--- config.mk ---
export PLATFORM = asap7
export DESIGN_NAME = hazard_stall_controller
export DESIGN_NICKNAME = d
export VERILOG_FILES = /design/src/rtl/pipeline_ctrl_pkg.sv /design/src/rtl/hazard_match.sv /design/src/rtl/hazard_stall_controller.sv
export SDC_FILE = /design/constraint.sdc
export NUM_CORES = 1
export LEC_CHECK = 0
export BUFFER_PORTS_ARGS = -buffer_cell BUFx2_ASAP7_75t_R
export CORE_UTILIZATION = 40
export CORNER = WC
export DETAILED_ROUTE_END_ITERATION = 10
export PLACE_DENSITY = 0.6
export SKIP_CTS_REPAIR_TIMING = 1
export SLEW_MARGIN = 20
export SYNTH_ARGS = -nofsm -noshare
export SYNTH_HDL_FRONTEND = slang
export SYNTH_SLANG_ARGS = --single-unit
--- constraint.sdc ---
# times in ps, capacitances in fF
create_clock -name clk -period 880 [get_ports clk]
set_input_delay 176 -clock clk [delete_from_list [all_inputs] [get_ports clk]]
set_output_delay 176 -clock clk [all_outputs]
set_load 0.5 [all_outputs]
--- src/rtl/pipeline_ctrl_pkg.sv ---
// Shared definitions for the dual-slot pipeline sequencer: FSM encodings and register-index width.
package pipeline_ctrl_pkg;
  localparam int REG_IDX_W = 3;

  typedef enum logic [1:0] {
    ST_RUN      = 2'd0,
    ST_FLUSH    = 2'd1,
    ST_MEM_WAIT = 2'd2
  } state_t;
endpackage

--- src/rtl/hazard_match.sv ---
// Load-use detector: a load in ID/EX whose destination is read by either slot in IF/ID.
module hazard_match
  import pipeline_ctrl_pkg::*;
(
  input  logic                 i_memRead,
  input  logic                 i_regWrite,
  input  logic [REG_IDX_W-1:0] i_rd,
  input  logic [REG_IDX_W-1:0] i_alu_rm,
  input  logic [REG_IDX_W-1:0] i_alu_rn,
  input  logic [REG_IDX_W-1:0] i_mem_rn,
  input  logic [REG_IDX_W-1:0] i_mem_rd,
  input  logic                 i_alu_useRm,
  input  logic                 i_alu_useRn,
  input  logic                 i_mem_useRn,
  input  logic                 i_mem_useRd,
  output logic                 o_lu
);
  logic [3:0] w_hit;

  // r0 is an ordinary register here, so no zero-index exclusion.
  assign w_hit[0] = i_alu_useRm & (i_alu_rm == i_rd);
  assign w_hit[1] = i_alu_useRn & (i_alu_rn == i_rd);
  assign w_hit[2] = i_mem_useRn & (i_mem_rn == i_rd);
  assign w_hit[3] = i_mem_useRd & (i_mem_rd == i_rd);

  assign o_lu = i_memRead & i_regWrite & (|w_hit);
endmodule

--- src/rtl/hazard_stall_controller.sv ---
// Pipeline sequencer: load-use bubbles, branch/jump flushes and memory-wait freeze with timeout.
module hazard_stall_controller
  import pipeline_ctrl_pkg::*;
#(
  parameter int MEM_TIMEOUT = 255,
  parameter int CNT_WIDTH   = 16
) (
  input  logic                 clk,
  input  logic                 reset,
  input  logic [REG_IDX_W-1:0] p1_alu_rm,
  input  logic [REG_IDX_W-1:0] p1_alu_rn,
  input  logic [REG_IDX_W-1:0] p1_mem_rn,
  input  logic [REG_IDX_W-1:0] p1_mem_rd,
  input  logic                 p1_alu_useRm,
  input  logic                 p1_alu_useRn,
  input  logic                 p1_mem_useRn,
  input  logic                 p1_mem_useRd,
  input  logic                 p2_memRead,
  input  logic                 p2_mem_regWrite,
  input  logic [REG_IDX_W-1:0] p2_mem_rd,
  input  logic                 p2_isBranch,
  input  logic                 p2_isJump,
  input  logic                 branch_taken,
  input  logic                 p3_memAccess,
  input  logic                 mem_ready,
  output logic                 pc_write,
  output logic                 p1_pipeline_regWrite,
  output logic                 p2_pipeline_regWrite,
  output logic                 p3_pipeline_regWrite,
  output logic                 p4_pipeline_regWrite,
  output logic                 p2_pipeline_stall,
  output logic                 IF_flush,
  output logic                 ID_flush,
  output logic                 mem_timeout,
  output logic [1:0]           state,
  output logic [CNT_WIDTH-1:0] loaduse_count,
  output logic [CNT_WIDTH-1:0] memwait_count,
  output logic [CNT_WIDTH-1:0] flush_count
);
  localparam logic [15:0]          TO_LIM  = 16'(MEM_TIMEOUT);
  localparam logic [CNT_WIDTH-1:0] CNT_MAX = '1;

  state_t               r_state, w_nxt;
  logic [15:0]          r_wait;
  logic                 r_timeout;
  logic [CNT_WIDTH-1:0] r_lu_cnt, r_mw_cnt, r_fl_cnt;

  logic       w_lu, w_tk, w_mw;
  logic       w_run, w_mw_en, w_tk_en, w_lu_en, w_release;
  logic       w_pc, w_stall, w_iff, w_idf, w_abort;
  logic [3:0] w_en;
  logic       w_inc_lu, w_inc_mw, w_inc_fl, w_wait_ld, w_wait_inc;

  hazard_match u_match (
    .i_memRead   (p2_memRead),
    .i_regWrite  (p2_mem_regWrite),
    .i_rd        (p2_mem_rd),
    .i_alu_rm    (p1_alu_rm),
    .i_alu_rn    (p1_alu_rn),
    .i_mem_rn    (p1_mem_rn),
    .i_mem_rd    (p1_mem_rd),
    .i_alu_useRm (p1_alu_useRm),
    .i_alu_useRn (p1_alu_useRn),
    .i_mem_useRn (p1_mem_useRn),
    .i_mem_useRd (p1_mem_useRd),
    .o_lu        (w_lu)
  );

  assign w_tk      = p2_isJump | (p2_isBranch & branch_taken);
  assign w_mw      = p3_memAccess & ~mem_ready;
  assign w_release = mem_ready | (r_wait == TO_LIM);

  always_comb begin
    w_pc = 1'b1; w_en = 4'b1111; w_stall = 1'b0; w_iff = 1'b0; w_idf = 1'b0;
    w_nxt = ST_RUN; w_abort = 1'b0;
    w_inc_lu = 1'b0; w_inc_mw = 1'b0; w_inc_fl = 1'b0;
    w_wait_ld = 1'b0; w_wait_inc = 1'b0;
    w_run = 1'b0; w_mw_en = 1'b0; w_tk_en = 1'b0; w_lu_en = 1'b0;
    case (r_state)
      ST_RUN:   begin w_run = 1'b1; w_mw_en = 1'b1; w_tk_en = 1'b1; w_lu_en = 1'b1; end
      // IF/ID and ID/EX hold flushed bubbles, so only the memory wait can matter.
      ST_FLUSH: begin w_run = 1'b1; w_mw_en = 1'b1; end
      ST_MEM_WAIT: begin
        if (w_release) begin
          // An expired access is aborted and the pipeline advances as if memory answered.
          w_abort = ~mem_ready;
          w_run = 1'b1; w_tk_en = 1'b1; w_lu_en = 1'b1;
        end else begin
          w_pc = 1'b0; w_en = 4'b0000; w_nxt = ST_MEM_WAIT; w_wait_inc = 1'b1;
        end
      end
      default: w_nxt = ST_RUN;
    endcase
    if (w_run) begin
      if (w_mw_en && w_mw) begin
        w_pc = 1'b0; w_en = 4'b0000; w_nxt = ST_MEM_WAIT; w_wait_ld = 1'b1; w_inc_mw = 1'b1;
      end else if (w_tk_en && w_tk) begin
        w_iff = 1'b1; w_idf = 1'b1; w_nxt = ST_FLUSH; w_inc_fl = 1'b1;
      end else if (w_lu_en && w_lu) begin
        w_pc = 1'b0; w_en[0] = 1'b0; w_stall = 1'b1; w_inc_lu = 1'b1;
      end
    end
  end

  always_ff @(posedge clk) begin
    if (!reset) begin
      r_state   <= ST_RUN;
      r_wait    <= '0;
      r_timeout <= 1'b0;
      r_lu_cnt  <= '0;
      r_mw_cnt  <= '0;
      r_fl_cnt  <= '0;
    end else begin
      r_state <= w_nxt;
      if (w_wait_ld)       r_wait <= 16'd1;
      else if (w_wait_inc) r_wait <= r_wait + 16'd1;
      if (w_abort) r_timeout <= 1'b1;
      if (w_inc_lu && r_lu_cnt != CNT_MAX) r_lu_cnt <= r_lu_cnt + 1'b1;
      if (w_inc_mw && r_mw_cnt != CNT_MAX) r_mw_cnt <= r_mw_cnt + 1'b1;
      if (w_inc_fl && r_fl_cnt != CNT_MAX) r_fl_cnt <= r_fl_cnt + 1'b1;
    end
  end

  // Reset low forces a free-running pipeline regardless of state or events.
  assign pc_write             = ~reset | w_pc;
  assign p1_pipeline_regWrite = ~reset | w_en[0];
  assign p2_pipeline_regWrite = ~reset | w_en[1];
  assign p3_pipeline_regWrite = ~reset | w_en[2];
  assign p4_pipeline_regWrite = ~reset | w_en[3];
  assign p2_pipeline_stall    = reset & w_stall;
  assign IF_flush             = reset & w_iff;
  assign ID_flush             = reset & w_idf;
  assign mem_timeout          = r_timeout | (reset & w_abort);
  assign state                = r_state;
  assign loaduse_count        = r_lu_cnt;
  assign memwait_count        = r_mw_cnt;
  assign flush_count          = r_fl_cnt;
endmodule

==> reports/qor.yml, run 1 <==
status: "finished, final reports clean"
required_ps: 704
p_sw_share_pct: 22.6
slew_violations: 0
vias: 3890
rsz0062_at_grt: "no"
ys_seq_area_share_pct: 37.4
path_clk_slew_ps: 33
cts_root_buf: "BUFx4"
areaGrowthSynthToFinish_pct: 16.4
final.setup.tns_ps: 0
drt_iter0_drc: 99
dpl_cell_area_um2: 58.7
start_kind: "flip-flop"
place_hpwl_um: 786
setup_viol: 0
worst_slew_pin_slew_ps: 210
numPortBuffers: 86
die-height_um: 13.4
htree_levels: 3
grt_usage_pct: 7.30
slew_headroom_pct: 34.3
clk_latency_ps: 93
power_frac_clock_pct: 41.8
cp_max_fo: 10
fp.coreArea_um2: 129
rows: 42
design.die.area_um2: 180
drv_cap: 0
yosysUniqueCellTypes: 28
synth_seq_cells: 67
cts_tree: "done"
period_share_pct: 79.0
syn_inst: 427
switchingPower_uw: 33.4
grt_pass1_vias: 3722
fillCellCount: 681
fin_util_pct: 47.1
cts_max_path_buffers: 2
fin_crit_ps: 695
vdd_drop_max_uv: 1200
hold_path_class: "reg -> reg"
worstSetupEndpointType: "primary output"
drc_errors: 0
drt-total-wl_um: 1050
drtPass1Iterations: 4
seqPwrFrac_pct: 49.2
finalClockSkew_ps: 6.40
n_antenna_cell: 0
pin_count: 87
synth_nets: 455
power.internal_uw: 113
post_synth.cell_area_avg_um2: 0.122
cellPowerDensity_nw_per_um2: 2430
p_leak_nw: 802
grt_pass1_wl_um: 1710
design_area_um2: 60.9
ys_warn_count: 1
die_w_um: 13.4
drive_gt1_share_pct: 33.9
max_freq_ghz: 1.44
start_util_pct: 40.5
clock_sinks: 67
grt_overflow: 0
critPathArrivalTime_ps: 519
path_class: "reg -> out"
power_uw: 148
pwr-share-comb_pct: 9.0
gp_congestion: 0.539
viasPerCell: 6.67
numCtsBuffers: 9
wl_per_cell_um: 1.79
grt_max_degree: 32
syn-cell-area_um2: 52.3
nets: 522
ant_nets: 0
final-hold-violation-count: 0
pre_cts_slack_ps: 234
fin_ws_ps: 185
-- path summary, 6_finish.rpt --
check	start	end	slack, ps	cells after the start
max	r_wait[0]	p3_pipeline_regWrite	185	6
min	loaduse_count[4]	loaduse_count[4]	84	1
max reg2reg	r_wait[0]	loaduse_count[15]	338	7
min reg2reg	loaduse_count[4]	loaduse_count[4]	84	1
-- cells in the mapped netlist --
cell	instances	share of area (%)
DFFHQNx1	67	37
INVx1	59	4.9
AND3x1	34	5.7
AO21x1	26	4.3
BUFx2	26	3.6
OR3x1	26	4.3
OR4x1	21	4.1
NAND2x1	19	3.2
OAI21x1	17	3.8
XNOR2x2	16	4.9
NOR2x1	14	2.3
AND2x2	13	2.2
OR2x2	12	2.0
AND4x1	11	2.1
AND5x1	11	2.5
AOI21x1	10	2.2
OA211x2	10	2.2
OR5x1	9	2.0
OA21x2	8	1.6
BUFx3	5	0.84
NAND3x1	4	1.2
XOR2x2	3	0.92
AND2x4	1	0.28
AND3x2	1	0.20
AO21x2	1	0.20
AOI211x1	1	0.33
BUFx6f	1	0.28
NOR3x1	1	0.31
-- power groups by stage --
| stage | registers, mW | logic (mW) | clock network, mW |
|---|---|---|---|
| floorplan | 0.0752 | 0.0103 | 0 |
| global placement | 0.0754 | 0.0132 | 0 |
| detailed placement | 0.0754 | 0.0134 | 0 |
| CTS | 0.0726 | 0.0134 | 0.0625 |
| global route | 0.0726 | 0.0140 | 0.0647 |
| finish | 0.0726 | 0.0133 | 0.0618 |
-- cells in the final DEF (no fill, tap or decap) --
cell type and instances:
AND2x2 13, AND2x4 1, AND3x1 34, AND3x2 1
AND4x1 11, AND5x1 11, AO21x1 26, AO21x2 1
AOI211x1 1, AOI21x1 10, BUFx10 2, BUFx2 88
BUFx24 1, BUFx4 9, BUFx4f 3, DFFHQNx1 67
INVx1 59, INVx3 1, NAND2x1 19, NAND3x1 4
NOR2x1 14, NOR3x1 1, OA211x2 10, OA21x2 8
OAI21x1 17, OR2x2 12, OR3x1 26, OR4x1 21
OR5x1 9, XNOR2x2 16, XOR2x2 3
-- stage by stage --
step           cells  hold slack [ps]
2_1_floorplan    427             79.5
3_3_place_gp     567             82.9
3_5_place_dp     567             84.4
4_1_cts          583             84.6
5_1_grt          583             86.5
6_report         583             84.0
-- flip-flops by register name, indices dropped and copies added, names as in the netlist --
register / count
state: 2
memwait_count: 16
loaduse_count: 16
r_timeout: 1
r_wait: 16
flush_count: 16
-- cells by family after synthesis --
| group | share of synthesized area [%] |
|---|---|
| flops | 37.4 |
| buf+inv | 9.67 |
| xor+xnor | 5.83 |
| simple gates | 32.5 |
| compound gates | 14.7 |
-- area by class of cell --
| cell class | count | area (um^2) | area share, % |
|---|---|---|---|
| clock buffer | 15 | 2.11 | 3.47 |
| inverter | 59 | 2.58 | 4.24 |
| tap | 84 | 2.45 | 4.02 |
| multi-input combinational | 269 | 27.7 | 45.5 |
| timing repair buffer | 88 | 6.42 | 10.5 |
| clock inverter | 1 | 0.0729 | 0.120 |
| sequential | 67 | 19.5 | 32.1 |
-- per-layer routing --
metal | up-vias | global-route usage (%) | part of all wire [%] | routed length, um
M1 | 1601 | - | - | -
M4 | 43 | 3.97 | 11 | 114
M2 | 2057 | 16.6 | 42 | 434
M5 | 0 | 2.81 | 3.2 | 33
M3 | 189 | 12.8 | 44 | 463
M6 | 0 | 0 | 0 | 0
M7 | - | 0 | 0 | 0
-- critical path, cell delays in order, from the launching register on --
cell and delay, ps:
DFFHQNx1 102, OR4x1 94, NOR2x1 43, AO21x1 84
AOI21x1 34, INVx1 35, BUFx2 35
Power figures use the tool's default switching activity.
==> run 2: changes to the inputs <==
==> constraint.sdc (replaced) <==
# times in ps, capacitances in fF
create_clock -name clk -period 715 [get_ports clk]
set_input_delay 143 -clock clk [delete_from_list [all_inputs] [get_ports clk]]
set_output_delay 143 -clock clk [all_outputs]
set_load 0.5 [all_outputs]
==> run 2 against run 1 <==
  * Final area decreased by 0.69%
  * Utilization down 0.33 points
  * Via count decreased by 0.26%
  * Hold slack got worse by 0.48 ps
  * Critical path depth unchanged
  * Non-clock buffer count up 1
  * Register-to-register slack lost 170 ps
  * Critical path type unchanged
==> reports/qor.yml, run 2 (synthesized netlist as in run 1, its figures left out) <==
wl_per_cell_um: 1.78  # -0.77%
period_share_pct: 92.6
htree_levels: 3  # unchanged
cp-endpoint: "p2_pipeline_regWrite"
nets: 523  # +0.19%
areaGrowthSynthToFinish_pct: 15.6
hold_path_startpoint: "loaduse_count[4]"
layout_commonest_cell: "BUFx2"
rows: 42  # unchanged
multi_input_area_um2: 27.7  # unchanged
cts_root_buf: "BUFx4"
power_uw: 167  # +13%
use_m2_pct: 16.0  # -0.60 points
max_freq_ghz: 1.51
drive_gt1_share_pct: 33.9  # unchanged
start_util_pct: 40.5  # unchanged
worstSetupEndpointType: "primary output"
holdWs_ps: 83.5  # -0.477 ps
critPathArrivalTime_ps: 519  # about the same
cellPowerDensity_nw_per_um2: 2760  # +14%
p_leak_nw: 792  # -1.2%
hold_path_class: "reg -> reg"
grt_overflow: 0  # unchanged
layout_common_cells: "89 x BUFx2, 67 x DFFHQNx1, 59 x INVx1"
grt_pass1_wl_um: 1690  # -0.70%
ant_nets: 0  # unchanged
worst_slew_pin_slew_ps: 211  # +0.773 ps
crit-reg2reg-launch: "memwait_count[0]"
fillCellCount: 705  # +3.5%
grt_usage_pct: 7.20  # -0.10 points
clk_latency_ps: 92  # about the same
rrSetupSlack_ps: 171  # -167 ps
drc_errors: 0  # unchanged
gp_congestion: 0.532  # -1.3%
drt_iter0_drc: 89  # -10%
pin_count: 87  # unchanged
cts_tree: "done"
n_antenna_cell: 0  # unchanged
vias: 3880  # -0.26%
cts_max_path_buffers: 2  # unchanged
cp_max_fo: 10  # unchanged
fp.coreArea_um2: 129  # unchanged
r2r_cells: 6  # -1
die-height_um: 13.4  # unchanged
drv_cap: 0  # unchanged
status: "finished, final reports clean"
critPathLaunch: "r_wait[0]"
dp_cells: 568  # +0.18%
path_clk_slew_ps: 32  # about the same
layout.cells.non_filler: 583  # unchanged
path_class: "reg -> out"
drtPass1Iterations: 2  # -2
numPortBuffers: 86  # unchanged
design.die.area_um2: 180  # unchanged
setup_viol: 0  # unchanged
design_area_um2: 60.4  # -0.69%
fin_crit_ps: 662
r2r_end: "memwait_count[2]"
slew_violations: 0  # unchanged
busiest_layer: "M2"
grt_use_m4_pct: 4.70  # +0.73 points
rsz0062_at_grt: "no"
numCtsBuffers: 9  # unchanged
grt_max_degree: 50  # +56%
required_ps: 572  # -132 ps
vdd_drop_max_uv: 1040  # -13%
die_w_um: 13.4  # unchanged
final-hold-violation-count: 0  # unchanged
finalClockSkew_ps: 6.69  # +0.291 ps
ff_latch_area_um2: 19.5  # unchanged
clock_sinks: 67  # unchanged
viasPerCell: 6.66  # -0.26%
grt_pass1_vias: 3761  # +1.0%
final.setup.tns_ps: 0  # unchanged
grtUsagem3_pct: 13.1  # +0.32 points
start_kind: "flip-flop"
place_hpwl_um: 771  # -1.9%
slew_headroom_pct: 34.1  # -0.24 points
dpl_cell_area_um2: 58.8  # +0.20%
drt-total-wl_um: 1040  # -0.77%
==> run 2: changes by cell type in the layout (fill, tap and decap cells not counted), sizes merged <==
cell	previous run	this run
INV	60	62
BUF	103	101
==> run 2: worst min-delay path by stage <==
stage | endpoint | cells after the start | slack [ps]
after floorplan | loaduse_count[4] | 1 | 79
after global placement | loaduse_count[4] | 1 | 84
after detailed placement | loaduse_count[4] | 1 | 84
after CTS | loaduse_count[4] | 1 | 85
after global routing | flush_count[4] | 1 | 87
final | loaduse_count[4] | 1 | 84
==> run 2: per-stage QoR <==
| step | utilization, % | setup WS [ps] |
|---|---|---|
| 2_1_floorplan | - | 146 |
| 3_3_place_gp | 45.5 | 140 |
| 3_5_place_dp | 45.5 | 136 |
| 4_1_cts | 46.8 | 46.1 |
| 5_1_grt | 46.8 | 26.3 |
| 6_report | 46.8 | 52.7 |
==> run 2: final cells by class <==
cell class,instances,area share (%)
Tap cell,84,4.05
Clock inverter,3,0.410
Inverter,59,4.27
Sequential cell,67,32.3
Multi-Input combinational cell,269,45.8
Timing Repair Buffer,89,10.8
Clock buffer,12,2.32
==> run 2: where the power goes <==
part	total (mW)	internal, mW	switching [mW]
Combinational	0.0163	0.00757	0.00810
Sequential	0.0893	0.0880	0.00112
Clock	0.0612	0.0295	0.0317
==> run 2: critical path: stages (launching register included) <==
cell and delay (ps):
DFFHQNx1 102, OR4x1 93, NOR2x1 43, AO21x1 84
AOI21x1 34, INVx1 35, BUFx2 35
==> run 2: per-layer routing <==
metal,wire (um),vias up,share of wire (%)
M2,438,2054,42
M3,458,188,44
M4,117,36,11
M6,0,0,0
M7,0,-,0
M5,22,0,2.1
M1,-,1602,-
==> run 3: changes to the inputs <==
--- a/config.mk
+++ b/config.mk
@@ -9,7 +9,7 @@
 export CORE_UTILIZATION = 40
 export CORNER = WC
 export DETAILED_ROUTE_END_ITERATION = 10
-export PLACE_DENSITY = 0.6
+export PLACE_DENSITY = 0.62
 export SKIP_CTS_REPAIR_TIMING = 1
 export SLEW_MARGIN = 20
 export SYNTH_ARGS = -nofsm -noshare
==> constraint.sdc (replaced) <==
# times in ps, capacitances in fF
create_clock -name clk -period 590 [get_ports clk]
set_input_delay 118 -clock clk [delete_from_list [all_inputs] [get_ports clk]]
set_output_delay 118 -clock clk [all_outputs]
set_load 0.5 [all_outputs]
==> run 3 against run 2 <==
  * Sequential power grew 21%
  * Highest routed layer unchanged
  * Routed wire length grew 2.6%
  * Largest cell class unchanged
  * Cell count grew 3.8%
  * Clock skew grew 0.24 ps
  * Die area is the same
  * Largest power group unchanged
  * Critical path type unchanged
  * Power grew 19%
==> reports/qor.yml, run 3 (synthesized netlist as in run 1, its figures left out) <==
drv_cap: 0  # unchanged
max_freq_ghz: 1.74
path_class: "reg -> out"
worst_slew_pin_slew_ps: 143  # -68.4 ps
cellPowerDensity_nw_per_um2: 3190  # +16%
start_kind: "flip-flop"
layout.cells.non_filler: 605  # +3.8%
drt_iter0_drc: 61  # -31%
cts_max_path_buffers: 2  # unchanged
worstSetupEndpointType: "primary output"
numPortBuffers: 86  # unchanged
cts_tree: "done"
status: "finished, final reports clean"
wl_per_cell_um: 1.76  # -1.1%
place_hpwl_um: 789  # +2.3%
viasPerCell: 6.60  # -0.85%
fp.coreArea_um2: 129  # unchanged
path_clk_slew_ps: 30  # -2 ps
vdd_drop_max_uv: 1030  # -0.95%
hold_path_class: "reg -> reg"
clk_latency_ps: 91  # about the same
drc_errors: 0  # unchanged
design_area_um2: 62.4  # +3.2%
htree_levels: 3  # unchanged
layout_commonest_cell: "BUFx2"
nets: 546  # +4.4%
areaGrowthSynthToFinish_pct: 19.3
grt_pass1_wl_um: 1690  # -0.12%
drt-total-wl_um: 1060  # +2.6%
power_uw: 199  # +19%
start_util_pct: 40.5  # unchanged
gp_congestion: 0.549  # +3.3%
fin_util_pct: 48.3  # +1.5 points
power_frac_clock_pct: 35.3  # -1.4 points
layout_common_cells: "110 x BUFx2, 67 x DFFHQNx1, 59 x INVx1"
pwr-share-comb_pct: 10.5  # +0.7 points
slew_headroom_pct: 55.4  # +21 points
n_antenna_cell: 0  # unchanged
final.setup.tns_ps: 0  # unchanged
die_w_um: 13.4  # unchanged
drive_gt1_share_pct: 37.4  # +3.6 points
grt_max_degree: 27  # -46%
power.internal_uw: 151  # +21%
pin_count: 87  # unchanged
drtPass1Iterations: 3  # +1
clock_sinks: 67  # unchanged
cts_root_buf: "BUFx4"
finalClockSkew_ps: 6.93  # +0.242 ps
final-hold-violation-count: 0  # unchanged
dp_cells: 572  # +0.70%
ant_nets: 0  # unchanged
fin_crit_ps: 576
switchingPower_uw: 47.1  # +15%
grt_usage_pct: 7.24  # +0.041 points
grt_pass1_vias: 3726  # -0.93%
setup_viol: 0  # unchanged
rows: 42  # unchanged
critPathArrivalTime_ps: 458  # -61 ps
seqPwrFrac_pct: 54.2  # +0.7 points
die-height_um: 13.4  # unchanged
p_leak_nw: 829  # +4.7%
slew_violations: 0  # unchanged
period_share_pct: 97.7
grt_overflow: 0  # unchanged
p_sw_share_pct: 23.7  # -0.87 points
design.die.area_um2: 180  # unchanged
required_ps: 472  # -100 ps
numCtsBuffers: 9  # unchanged
cp_max_fo: 4  # -6
vias: 3992  # +2.9%
dpl_cell_area_um2: 59.1  # +0.45%
[run 3: power groups by stage]
stage          clock (mW)  combinational, mW  sequential [mW]
6_report           0.0704             0.0208            0.108
5_1_grt            0.0750             0.0220            0.108
4_1_cts            0.0721             0.0202            0.108
3_5_place_dp            0             0.0202            0.112
3_3_place_gp            0             0.0201            0.112
2_1_floorplan           0             0.0150            0.112
[run 3: per-layer routing]
layer  global-route usage [%]  vias to the layer above  part of all wire [%]  wire length (um)
M6                          0                        0                     0                 0
M5                       2.97                        0                   3.9                42
M7                          0                        -                     0                 0
M4                       3.57                       52                    10               106
M2                       15.7                     2101                    40               423
M3                       13.4                      192                    46               491
M1                          -                     1647                     -                 -
[run 3: cell type report]
class | count | area (um^2)
Sequential cell | 67 | 19.5
Fill cell | 682 | 66.8
Tap cell | 84 | 2.45
Clock inverter | 1 | 0.0729
Multi-Input combinational cell | 269 | 28.1
Timing Repair Buffer | 112 | 8.19
Clock buffer | 13 | 1.47
Inverter | 59 | 2.58
[run 3: path summary, 6_finish.rpt]
kind	startpoint	end	slack, ps	cells after the start
setup / recovery	r_wait[2]	p2_pipeline_stall	14	6
hold / removal	loaduse_count[6]	loaduse_count[6]	83	1
setup reg to reg	r_wait[2]	r_wait[14]	66	7
hold reg to reg	loaduse_count[6]	loaduse_count[6]	83	1
[run 3: worst max-delay path, cell delays in order (launching register included)]
cell	delay, ps
DFFHQNx1	96
OR4x2	83
NOR2x2	26
AO21x2	45
AND3x4	45
AND4x1	45
BUFx3	27
[run 3: stage by stage]
step	setup slack (ps)	hold slack [ps]
after floorplan	49.7	79.5
after global placement	63.8	82.9
after detailed placement	57.2	83.9
after CTS	-49.1	84.1
after global routing	-4.81	87.5
final	13.6	82.9
